==> config.mk <==
export PLATFORM = ihp-sg13g2
export DESIGN_NAME = vga_timing_rx
export DESIGN_NICKNAME = d
export VERILOG_FILES = /design/src/rtl/vga_timing_rx.sv
export SDC_FILE = /design/constraint.sdc
export NUM_CORES = 1
export LEC_CHECK = 0
export BUFFER_PORTS_ARGS = -buffer_cell sg13g2_buf_4
export CORE_UTILIZATION = 35
export DETAILED_ROUTE_END_ITERATION = 8
export PLACE_DENSITY = 0.62
export SYNTH_ARGS = -nofsm -noshare
export SYNTH_HDL_FRONTEND = slang
export SYNTH_SLANG_ARGS = --single-unit
==> constraint.sdc <==
create_clock -name clk -period 1.4 [get_ports clk]
set_input_delay 0 -clock clk [delete_from_list [all_inputs] [get_ports clk]]
set_output_delay 0 -clock clk [all_outputs]
set_load 0.02 [all_outputs]
==> src/rtl/vga_timing_rx.sv <==
`timescale 1ns/1ps
// VGA timing receiver: measures line and frame geometry from incoming syncs,
// locks once a full frame confirms the measurement, and emits pixel coordinates.
module vga_timing_rx #(
    parameter int unsigned H_LIMIT = 4095,
    parameter int unsigned V_LIMIT = 1023
) (
    input  logic        clk,
    input  logic        reset_n,
    input  logic        hsync_in,
    input  logic        vsync_in,
    input  logic        video_on_in,
    output logic [15:0] pixel_x,
    output logic [15:0] pixel_y,
    output logic        pixel_valid,
    output logic        line_start,
    output logic        frame_start,
    output logic        locked,
    output logic [15:0] h_total,
    output logic [15:0] v_total,
    output logic        sync_error
);

    typedef enum logic [1:0] {SEARCH, MEASURE, VERIFY, LOCKED} state_t;

    localparam logic [15:0] H_SAT = 16'(H_LIMIT + 1);
    localparam logic [15:0] V_SAT = 16'(V_LIMIT + 1);

    state_t      state;
    state_t      next_state;
    logic        hs_r, vs_r, vo_r;
    logic        hs_p, vs_p, vo_p;
    logic        hs_rise, vs_rise, vo_fall;
    logic [15:0] h_cnt, v_cnt;
    logic [15:0] h_meas, v_meas;
    logic        h_have;
    logic        h_sat, v_sat;
    logic        lock_fail;

    always_ff @(posedge clk or negedge reset_n) begin
        if (!reset_n) begin
            hs_r <= 1'b0;
            vs_r <= 1'b0;
            vo_r <= 1'b0;
            hs_p <= 1'b0;
            vs_p <= 1'b0;
            vo_p <= 1'b0;
        end else begin
            hs_r <= hsync_in;
            vs_r <= vsync_in;
            vo_r <= video_on_in;
            hs_p <= hs_r;
            vs_p <= vs_r;
            vo_p <= vo_r;
        end
    end

    assign hs_rise = hs_r & ~hs_p;
    assign vs_rise = vs_r & ~vs_p;
    assign vo_fall = ~vo_r & vo_p;
    assign h_sat   = (h_cnt == H_SAT);
    assign v_sat   = (v_cnt == V_SAT);

    // At a vsync edge, h_cnt and v_cnt still hold the length of the line and
    // frame that just ended; the reload takes effect on the same clock.
    always_ff @(posedge clk or negedge reset_n) begin
        if (!reset_n) begin
            h_cnt <= '0;
            v_cnt <= '0;
        end else begin
            if (hs_rise)
                h_cnt <= 16'd1;
            else if (!h_sat)
                h_cnt <= h_cnt + 16'd1;

            if (vs_rise)
                v_cnt <= 16'd1;
            else if (hs_rise && !v_sat)
                v_cnt <= v_cnt + 16'd1;
        end
    end

    always_ff @(posedge clk or negedge reset_n) begin
        if (!reset_n)
            state <= SEARCH;
        else
            state <= next_state;
    end

    // Line length is judged before frame length, so a bad line on a
    // simultaneous hsync/vsync edge wins.
    always_comb begin
        next_state = state;
        lock_fail  = 1'b0;
        case (state)
            SEARCH: begin
                if (vs_rise)
                    next_state = MEASURE;
            end
            MEASURE: begin
                if (hs_rise && h_have && (h_cnt != h_meas))
                    next_state = SEARCH;
                else if (vs_rise)
                    next_state = (h_have || hs_rise) ? VERIFY : SEARCH;
            end
            VERIFY: begin
                if (hs_rise && (h_cnt != h_meas))
                    next_state = SEARCH;
                else if (vs_rise)
                    next_state = (v_cnt == v_meas) ? LOCKED : SEARCH;
            end
            LOCKED: begin
                if ((hs_rise && (h_cnt != h_total)) || (vs_rise && (v_cnt != v_total))) begin
                    next_state = SEARCH;
                    lock_fail  = 1'b1;
                end
            end
            default: next_state = SEARCH;
        endcase
        if (h_sat || v_sat) begin
            next_state = SEARCH;
            lock_fail  = (state == LOCKED);
        end
    end

    always_comb begin
        locked = (state == LOCKED);
    end

    always_ff @(posedge clk or negedge reset_n) begin
        if (!reset_n) begin
            h_meas  <= '0;
            v_meas  <= '0;
            h_have  <= 1'b0;
            h_total <= '0;
            v_total <= '0;
        end else begin
            if ((state == MEASURE) && hs_rise && !h_have)
                h_meas <= h_cnt;
            h_have <= ((state == MEASURE) && (next_state == MEASURE)) ? (h_have | hs_rise) : 1'b0;
            if ((state == MEASURE) && (next_state == VERIFY))
                v_meas <= v_cnt;
            if ((state == VERIFY) && (next_state == LOCKED)) begin
                h_total <= h_meas;
                v_total <= v_meas;
            end
        end
    end

    always_ff @(posedge clk or negedge reset_n) begin
        if (!reset_n) begin
            line_start  <= 1'b0;
            frame_start <= 1'b0;
            sync_error  <= 1'b0;
            pixel_valid <= 1'b0;
            pixel_x     <= '0;
            pixel_y     <= '0;
        end else begin
            line_start  <= hs_rise;
            frame_start <= vs_rise;
            sync_error  <= lock_fail;
            pixel_valid <= vo_r & locked;

            if (vo_r && vo_p)
                pixel_x <= (pixel_x == 16'hFFFF) ? pixel_x : pixel_x + 16'd1;
            else
                pixel_x <= '0;

            if (vs_rise)
                pixel_y <= '0;
            else if (vo_fall && (pixel_y != 16'hFFFF))
                pixel_y <= pixel_y + 16'd1;
        end
    end

endmodule

==> results.py, run 1 <==
metrics = {
    "die": {
        "row_count": 50,
        "io-pin-count": 74,
        "die_x_um": 226.1,
        "die_area_um2": 51110,
        "core_um2": 36020,
        "fp.dieH_um": 226.1,
        "nWellTaps": 0,
        "start_util_pct": 35.48,
    },
    "synth": {
        "synth_flop_cell": "dfrbpq_1",
        "synth.avg_cell_area_um2": 20.28,
        "synth_area_leaders": "dfrbpq_1, mux2_1, xor2_1",
        "synth_cell_type_count": 33,
        "netlist.area_leader.share_pct": 54.05,
        "synth_area_leader_cell": "dfrbpq_1",
        "synth_nets": 635,
        "syn_area_um2": 12780,
        "yosysWarnings": 1,
        "ys_ff_latch": 141,
        "synth_cells": 630,
        "synth-seq-area-share_pct": 54.05,
    },
    "worst_setup_path": {
        "cp_max_fo": 8,
        "max_stage_delay_ns": 0.21,
        "arrival_ns": 1.81,
        "worstPathCellList": "xnor2_1, nand4_1, nor4_2, o21ai_1, nor4_2, buf_2, buf_8, mux2_2",
        "crit_type": "reg2reg",
        "cp_data_required_time_ns": 1.65,
        "crit_start": "h_meas[3]",
        "r2r_cells": 8,
        "endpoint_kind": "register",
        "crit_path_frequent_cell": "nor4_2",
        "r2r-start": "h_meas[3]",
        "crit_slowest_cell": "nand4_1",
        "r2r_slack_ns": -0.16,
        "r2r_end": "v_total[15]",
        "cp-start-kind": "register",
        "worstSetupEndpoint": "v_total[15]",
    },
    "detailed_routing": {
        "vias": 5198,
        "ant_nets": 0,
        "routedWlPerCell_um": 26.87,
        "viasPerCell": 5.744,
        "metal3_length_mm": 10.94,
        "route.detailed.drc": 0,
        "postRouteWirelength_mm": 24.32,
        "drtPass1Iterations": 4,
        "wl_metal4_um": 386,
        "initialDrtViolationCount": 287,
        "wirelength_metal2_mm": 12.99,
    },
    "final_layout": {
        "drive_above_1_share_pct": 22.32,
        "synthToLayoutAreaGrowth_pct": 30.80,
        "diodes": 0,
        "fin_nets": 899,
    },
    "grt": {
        "overflow": 0,
        "grt_pass1_wl_mm": 37.73,
        "grt_antenna_before_repair": 0,
        "grt_max_degree": 17,
        "grt_pass1_vias": 5610,
        "grt_use_total_pct": 6.426,
    },
    "job": {
        "cap_viol_max_count": 0,
    },
    "placed_design": {
        "dp_hpwl_mm": 18.22,
        "pre_cts_ws_ns": -0.1520,
        "numPortBuffers": 73,
        "gp_congestion": 0.4894,
    },
    "sta": {
        "setup_ws_ns": -0.1591,
        "hold_slack_ns": 0.1000,
        "tightest_slew_ns": 0.2687,
        "fmax_mhz": 641.4,
        "fanout_violations": 1,
        "hold_viol": 0,
        "maxSlewViolCount": 0,
        "finalSetupViolations": 49,
        "fin_skew_ns": 0.005571,
        "fin_crit_ns": 1.559,
        "period_share_pct": 111.4,
        "rsz0062_at_grt": "yes",
        "max_slew_margin_pct": 89.28,
    },
    "clock_tree": {
        "path_clk_slew_ns": 0.03,
        "tritoncts": "built",
        "clk_path_buf_depth": 3,
        "root_buffer": "buf_8",
        "cts_made_buffers": 49,
        "htree_levels": 5,
        "clock-sinks": 141,
        "clkLatencyLatePin_ns": 0.37,
    },
    "worst_hold_path": {
        "hp-class": "in2reg",
    },
    "power": {
        "p_leak_nw": 1331,
        "vdd_drop_max_v": 0.01309,
        "p_per_area_nw_per_um2": 730.8,
    },
    "outcome": {
        "failed_checks": "fanout limit, setup timing",
        "status": "complete, but fails checks",
    },
}
## worst min path at each step
stage                      from   end  slack, ns  depth (start not counted)
global placement    video_on_in  vo_r       0.09                          1
finish              video_on_in  vo_r       0.10                          2
detailed placement  video_on_in  vo_r       0.09                          1
floorplan              hsync_in  hs_r       0.03                          0
global route        video_on_in  vo_r       0.08                          2
CTS                 video_on_in  vo_r       0.08                          2
## critical path, delay by kind of cell, from the launching register on
family	cells	cell delay [ns]
simple gates	3	0.58
buf+inv	2	0.26
xor+xnor	1	0.12
flops	1	0.19
mux	1	0.17
compound gates	1	0.12
## sequential cells by signal (all words and copies together) (netlist names), 2 cells and up
signal / count
pixel_x: 16
v_total: 16
h_cnt: 16
v_meas: 16
state: 2
v_cnt: 16
h_meas: 16
pixel_y: 16
h_total: 16
## cell type report
type	count	area [µm²]
flip-flops and latches	141	6920
repair buffers	263	2812
multi-input cells	426	5336
fillers	2075	19300
clock inverters	13	70.76
inverters	13	70.76
clock buffers	49	1504
## stage by stage
stage	TNS [ns]	total power, mW	cells	utilization (%)	cell area, µm²
2_1_floorplan	-4.005	6.775	630	-	12830
3_3_place_gp	-4.084	7.226	826	40.64	14640
3_5_place_dp	-4.912	7.234	826	40.64	14640
4_1_cts	-4.437	12.19	900	45.62	16430
5_1_grt	-10.60	12.64	905	46.41	16710
6_report	-5.467	12.22	905	46.41	16710
## Yosys cell counts (all sizes together), types with 5 or more instances
master  instances
a21oi           5
and2           16
and4            5
buf            50
dfrbpq        141
inv            13
mux2           65
nand2          24
nand2b          8
nand3          23
nand4          22
nor2           70
nor3           10
nor4           33
o21ai           7
xnor2          55
xor2           67
## power breakdown
part | internal [mW] | switching [mW]
registers | 5.82 | 0.138
logic | 0.711 | 0.683
clock network | 3.41 | 1.45
total | 9.94 | 2.27
## cell families after synthesis
family | count (synthesis) | synth area share, %
AO/OA/AOI/OAI | 16 | 1.263
XOR/XNOR | 122 | 13.86
buffers and inverters | 63 | 5.594
flip-flops | 141 | 54.05
multiplexers | 65 | 9.272
AND/OR/NAND/NOR | 223 | 15.96
## timing repair
action	CTS	global route
setup buffers	8	6
pin swaps	11	17
gates resized for setup	12	38
hold buffers	4	0
hold endpoints to repair	9	0
endpoints found under the setup margin	52	75
## per-layer routing
metal / GRT usage [%] / vias up / share of wire (%)
Metal1: - / 2794 / -
Metal2: 15.67 / 2337 / 53
Metal3: 10.49 / 67 / 45
Metal4: 0.06862 / 0 / 1.6
Metal5: 0 / - / 0
## cells in the final DEF, fill, tap and decap left out, types with 2 or more instances in the layout
master,instances
nor2_1,69
buf_16,17
nand2_1,24
and4_1,4
nand4_1,22
buf_8,47
buf_2,27
dlygate4sd3_1,4
nor4_2,16
dfrbpq_1,134
buf_1,141
nor3_1,8
and2_1,15
and3_1,2
nand3_1,23
nor2b_1,2
inv_1,26
or4_1,2
nor4_1,17
buf_4,76
mux2_1,62
dfrbpq_2,7
nand2b_1,7
a21oi_1,4
xnor2_1,55
o21ai_1,7
nand3b_1,3
nor3_2,2
or2_2,2
mux2_2,3
a221oi_1,2
xor2_1,67
No activity file was read; power rests on OpenSTA's default activity.
==> run 2, diff against run 1 <==
==> constraint.sdc (replaced) <==
create_clock -name clk -period 1.4 [get_ports clk]
set_input_delay 0.14 -clock clk [delete_from_list [all_inputs] [get_ports clk]]
set_output_delay 0.14 -clock clk [all_outputs]
set_load 0.02 [all_outputs]
==> results.py, run 2 (synthesized netlist as in run 1, its figures left out) <==
metrics = {
    "outcome": {
        "status": "complete, but fails checks",
        "failed_checks": "fanout limit, setup timing",
    },
    "die": {
        "start_util_pct": 35.48,
        "die_x_um": 226.1,
        "fp.dieH_um": 226.1,
        "row_count": 50,
        "nWellTaps": 0,
        "io-pin-count": 74,
        "die_area_um2": 51110,
        "core_um2": 36020,
    },
    "clock_tree": {
        "clkLatencyLatePin_ns": 0.37,
        "path_clk_slew_ns": 0.03,
        "tritoncts": "built",
        "clk_path_buf_depth": 3,
        "cts_made_buffers": 49,
        "htree_levels": 5,
        "root_buffer": "buf_8",
        "clock-sinks": 141,
    },
    "sta": {
        "tightest_slew_ns": 0.3254,
        "finalSetupViolations": 48,
        "maxSlewViolCount": 0,
        "fmax_mhz": 670.8,
        "max_slew_margin_pct": 87.02,
        "period_share_pct": 106.5,
        "rsz0062_at_grt": "yes",
        "hold_viol": 0,
        "fin_skew_ns": 0.007442,
        "fin_crit_ns": 1.491,
        "setup_ws_ns": -0.09082,
        "fanout_violations": 1,
        "tns_ns": -3.134,
    },
    "power": {
        "p_leak_nw": 1333,
        "p_sw_mw": 2.202,
        "p_clk_share_pct": 40.1,
        "p_per_area_nw_per_um2": 727.9,
        "swShare_pct": 18.22,
        "comb_power_share_pct": 10.7,
        "p_total_mw": 12.08,
        "p_int_mw": 9.880,
        "vdd_drop_max_v": 0.01366,
        "seqPwrFrac_pct": 49.2,
    },
    "final_layout": {
        "final_cell_mix": "buf_1, dfrbpq_1, buf_4",
        "multi_input_area_um2": 5309,
        "stdcell_count": 904,
        "diodes": 0,
        "fillers": 2093,
        "fin_nets": 898,
        "synthToLayoutAreaGrowth_pct": 29.90,
        "drive_above_1_share_pct": 21.79,
        "layout_commonest_cell": "buf_1",
        "register_area_um2": 6916,
    },
    "job": {
        "cap_viol_max_count": 0,
    },
    "placed_design": {
        "numPortBuffers": 73,
        "dp_hpwl_mm": 18.26,
        "gp_congestion": 0.4883,
        "placed_cells": 830,
    },
    "worst_setup_path": {
        "cp_data_required_time_ns": 1.64,
        "crit_start": "h_cnt[1]",
        "r2r-start": "h_cnt[1]",
        "cp_max_fo": 8,
        "cp-start-kind": "register",
        "crit_type": "reg2reg",
        "endpoint_kind": "register",
        "arrival_ns": 1.74,
    },
    "detailed_routing": {
        "wirelength_metal2_mm": 12.70,
        "ant_nets": 0,
        "wl_metal4_um": 452,
        "drtPass1Iterations": 4,
        "topRoutingLayerUsed": "Metal4",
        "metal3_length_mm": 10.92,
        "route.detailed.drc": 0,
        "initialDrtViolationCount": 237,
        "routedWlPerCell_um": 26.62,
        "postRouteWirelength_mm": 24.07,
        "vias": 5131,
        "viasPerCell": 5.676,
    },
    "grt": {
        "grt_max_degree": 17,
        "overflow": 0,
        "grt_antenna_before_repair": 0,
        "grt_pass1_vias": 5474,
        "grt_use_total_pct": 6.347,
        "grt_pass1_wl_mm": 37.23,
    },
    "worst_hold_path": {
        "hp-class": "in2async",
    },
}
run 2: cell types whose count changed in the layout (fill, tap and decap cells not counted):
cell	previous run	this run
dfrbpq_2	7	5
dlygate4sd3_1	4	3
nor4_1	17	19
nor4_2	16	14
buf_4	76	77
buf_8	47	42
buf_2	27	31
a21oi_1	4	5
dfrbpq_1	134	136
a21oi_2	1	0
run 2: final cells by class:
class,instances,share of cell area (%)
Clock inverter,13,0.4263
Timing Repair Buffer,262,16.44
Sequential cell,141,41.67
Multi-Input combinational cell,426,31.98
Inverter,13,0.4263
Clock buffer,49,9.061
run 2: timing repair:
item / CTS / global route
endpoints found under the hold margin: 3 / 0
cloned: 0 / 0
gates resized for setup: 8 / 22
setup buffers: 3 / 6
pin swaps: 8 / 11
endpoints found under the setup margin: 52 / 77
hold buffers: 3 / 0
run 2: routing by layer:
layer   global-route usage [%]  vias to the layer above
Metal1                       -                     2787
Metal5                       0                        -
Metal2                   15.42                     2288
Metal3                   10.34                       56
Metal4                  0.1544                        0
run 2: final timing paths:
check | to | slack [ns] | depth (start not counted)
min in group clk | vs_p | 0.21 | 0
hold reg to reg | vs_p | 0.21 | 0
setup reg to reg | h_total[3] | -0.09 | 9
setup / recovery | h_total[3] | -0.09 | 9
hold / removal | h_cnt[15] | 0.11 | 2
max in group asynchronous | h_total[15] | 0.91 | 3
run 2: through the flow:
| stage | area, µm² | util, % | setup WS, ns | hold slack (ns) |
|---|---|---|---|---|
| final | 16600 | 46.09 | -0.09082 | 0.1087 |
| after global routing | 16600 | 46.09 | -0.2002 | 0.1001 |
| after CTS | 16410 | 45.58 | -0.1056 | 0.09828 |
| after detailed placement | 14700 | 40.83 | -0.1402 | 0.2029 |
| after global placement | 14700 | 40.83 | -0.1192 | 0.2028 |
| after floorplan | 12830 | - | -0.1304 | 0.1722 |
run 2: power by group through the flow:
stage          logic, mW  clock network (mW)  registers [mW]
2_1_floorplan      0.765                   0            6.01
5_1_grt             1.41                5.13            5.97
4_1_cts             1.27                4.92            5.95
3_3_place_gp        1.24                   0            5.99
3_5_place_dp        1.24                   0            6.00
6_report            1.29                4.85            5.95
run 2: critical path: stages, from the launching register on:
cell and delay, ns:
dfrbpq_1 0.19, xnor2_1 0.10, nand4_1 0.18, nor4_2 0.21, o21ai_1 0.12, nor4_2 0.12, buf_2 0.12, buf_8 0.09
buf_16 0.08, mux2_1 0.15
==> run 3, diff against run 2 <==
==> constraint.sdc (replaced) <==
create_clock -name clk -period 1.4 [get_ports clk]
set_input_delay 0.14 -clock clk [delete_from_list [all_inputs] [get_ports clk]]
set_output_delay 0.14 -clock clk [all_outputs]
set_load 0.005 [all_outputs]
==> results.py, run 3 (synthesized netlist as in run 1, its figures left out) <==
metrics = {
    "power": {
        "p_total_mw": 12.09,
        "seqPwrFrac_pct": 49.2,
        "p_per_area_nw_per_um2": 722.2,
        "comb_power_share_pct": 10.7,
        "p_leak_nw": 1332,
        "vdd_drop_max_v": 0.007442,
        "p_int_mw": 9.899,
        "p_sw_mw": 2.186,
        "p_clk_share_pct": 40.1,
        "swShare_pct": 18.09,
    },
    "detailed_routing": {
        "routedWlPerCell_um": 26.59,
        "vias": 5165,
        "wl_metal4_um": 372,
        "route.detailed.drc": 0,
        "wirelength_metal2_mm": 13.17,
        "ant_nets": 0,
        "postRouteWirelength_mm": 24.17,
        "drtPass1Iterations": 4,
        "initialDrtViolationCount": 183,
        "metal3_length_mm": 10.62,
        "viasPerCell": 5.682,
    },
    "sta": {
        "setup_ws_ns": -0.2124,
        "maxSlewViolCount": 0,
        "period_share_pct": 115.2,
        "finalSetupViolations": 49,
        "hold_viol": 0,
        "fin_crit_ns": 1.612,
        "tightest_slew_ns": 0.2838,
        "fin_skew_ns": 0.01204,
        "fmax_mhz": 620.2,
        "max_slew_margin_pct": 88.68,
        "fanout_violations": 1,
        "rsz0062_at_grt": "yes",
    },
    "die": {
        "nWellTaps": 0,
        "die_area_um2": 51110,
        "io-pin-count": 74,
        "start_util_pct": 35.48,
        "die_x_um": 226.1,
        "fp.dieH_um": 226.1,
        "row_count": 50,
        "core_um2": 36020,
    },
    "grt": {
        "grt_pass1_wl_mm": 38.06,
        "grt_pass1_vias": 5621,
        "grt_max_degree": 17,
        "grt_antenna_before_repair": 0,
        "overflow": 0,
        "grt_use_total_pct": 6.484,
    },
    "clock_tree": {
        "clk_path_buf_depth": 3,
        "root_buffer": "buf_8",
        "htree_levels": 5,
        "clock-sinks": 141,
        "path_clk_slew_ns": 0.03,
        "tritoncts": "built",
        "cts_made_buffers": 49,
        "clkLatencyLatePin_ns": 0.37,
    },
    "worst_setup_path": {
        "max_stage_delay_ns": 0.22,
        "cp-start-kind": "register",
        "crit_type": "reg2reg",
        "arrival_ns": 1.86,
        "crit_slowest_cell": "nand4_1",
        "cp_data_required_time_ns": 1.65,
        "endpoint_kind": "register",
        "worstPathCellList": "xnor2_1, nand4_1, nor4_2, o21ai_1, nor4_2, buf_2, buf_8, mux2_2",
        "cp_max_fo": 8,
        "crit_path_frequent_cell": "nor4_2",
    },
    "final_layout": {
        "fillers": 2084,
        "layout_commonest_cell": "buf_1",
        "drive_above_1_share_pct": 21.89,
        "diodes": 0,
        "fin_nets": 903,
        "final_cell_mix": "buf_1, dfrbpq_1, buf_4",
        "stdcell_count": 909,
        "synthToLayoutAreaGrowth_pct": 30.97,
    },
    "placed_design": {
        "gp_congestion": 0.4834,
        "pre_cts_ws_ns": -0.2091,
        "dp_hpwl_mm": 18.30,
        "numPortBuffers": 73,
        "placed_cells": 827,
    },
    "outcome": {
        "failed_checks": "fanout limit, setup timing",
        "status": "complete, but fails checks",
    },
    "worst_hold_path": {
        "hp-class": "in2async",
    },
    "job": {
        "cap_viol_max_count": 0,
    },
}
## run 3: changes by cell type in the layout (fill, tap and decap cells not counted), sizes merged
cell / before / now
buf: 308 / 313
## run 3: power by group through the flow
stage | logic (mW) | registers (mW) | clock network, mW
2_1_floorplan | 0.763 | 5.97 | 0
3_3_place_gp | 1.20 | 5.99 | 0
3_5_place_dp | 1.21 | 5.99 | 0
4_1_cts | 1.28 | 5.95 | 4.91
5_1_grt | 1.44 | 5.97 | 5.12
6_report | 1.30 | 5.95 | 4.85
## run 3: worst paths after layout
| check | start | end | slack [ns] | cells past startpoint |
|---|---|---|---|---|
| max | h_cnt[3] | v_total[15] | -0.21 | 8 |
| min | reset_n | v_cnt[14] | 0.08 | 2 |
| max reg2reg | h_cnt[3] | v_total[15] | -0.21 | 8 |
| min reg2reg | vs_r | vs_p | 0.21 | 0 |
| max in group asynchronous | reset_n | h_cnt[13] | 0.92 | 3 |
| min in group clk | vs_r | vs_p | 0.21 | 0 |
## run 3: metal layers
layer / share of wire, % / track usage (%) / up-vias
Metal5: 0 / 0 / -
Metal4: 1.5 / 0.08577 / 0
Metal3: 44 / 10.17 / 58
Metal2: 55 / 16.33 / 2309
Metal1: - / - / 2798
## run 3: cell type report
type / instances / area, µm² / share of cell area, %
clock buffers: 49 / 1504 / 8.987
clock inverters: 13 / 70.76 / 0.4228
inverters: 13 / 70.76 / 0.4228
multi-input cells: 426 / 5300 / 31.67
flip-flops and latches: 141 / 6915 / 41.32
repair buffers: 267 / 2876 / 17.18
## run 3: stage by stage
stage               TNS, ns  area (µm²)  hold slack [ns]  util, %
finish               -7.393       16740          0.08255    46.47
global route         -15.58       16740          0.08781    46.47
CTS                  -7.360       16550          0.07972    45.96
detailed placement   -8.161       14720           0.2107    40.88
global placement     -7.807       14720           0.2084    40.88
floorplan            -3.994       12820           0.1722        -
## run 3: repair_timing
item / CTS / global route
gates resized for setup: 16 / 22
endpoints found under the hold margin: 3 / 0
hold buffers: 3 / 0
pin swaps: 7 / 15
endpoints found under the setup margin: 52 / 75
setup buffers: 11 / 8
## run 3: worst max-delay path, delay by kind of cell, from the launching register on
family                 cells  cell delay (ns)
multiplexers               1             0.18
XOR/XNOR                   1             0.13
AND/OR/NAND/NOR            3             0.62
flip-flops                 1             0.18
AO/OA/AOI/OAI              1             0.14
buffers and inverters      2             0.26
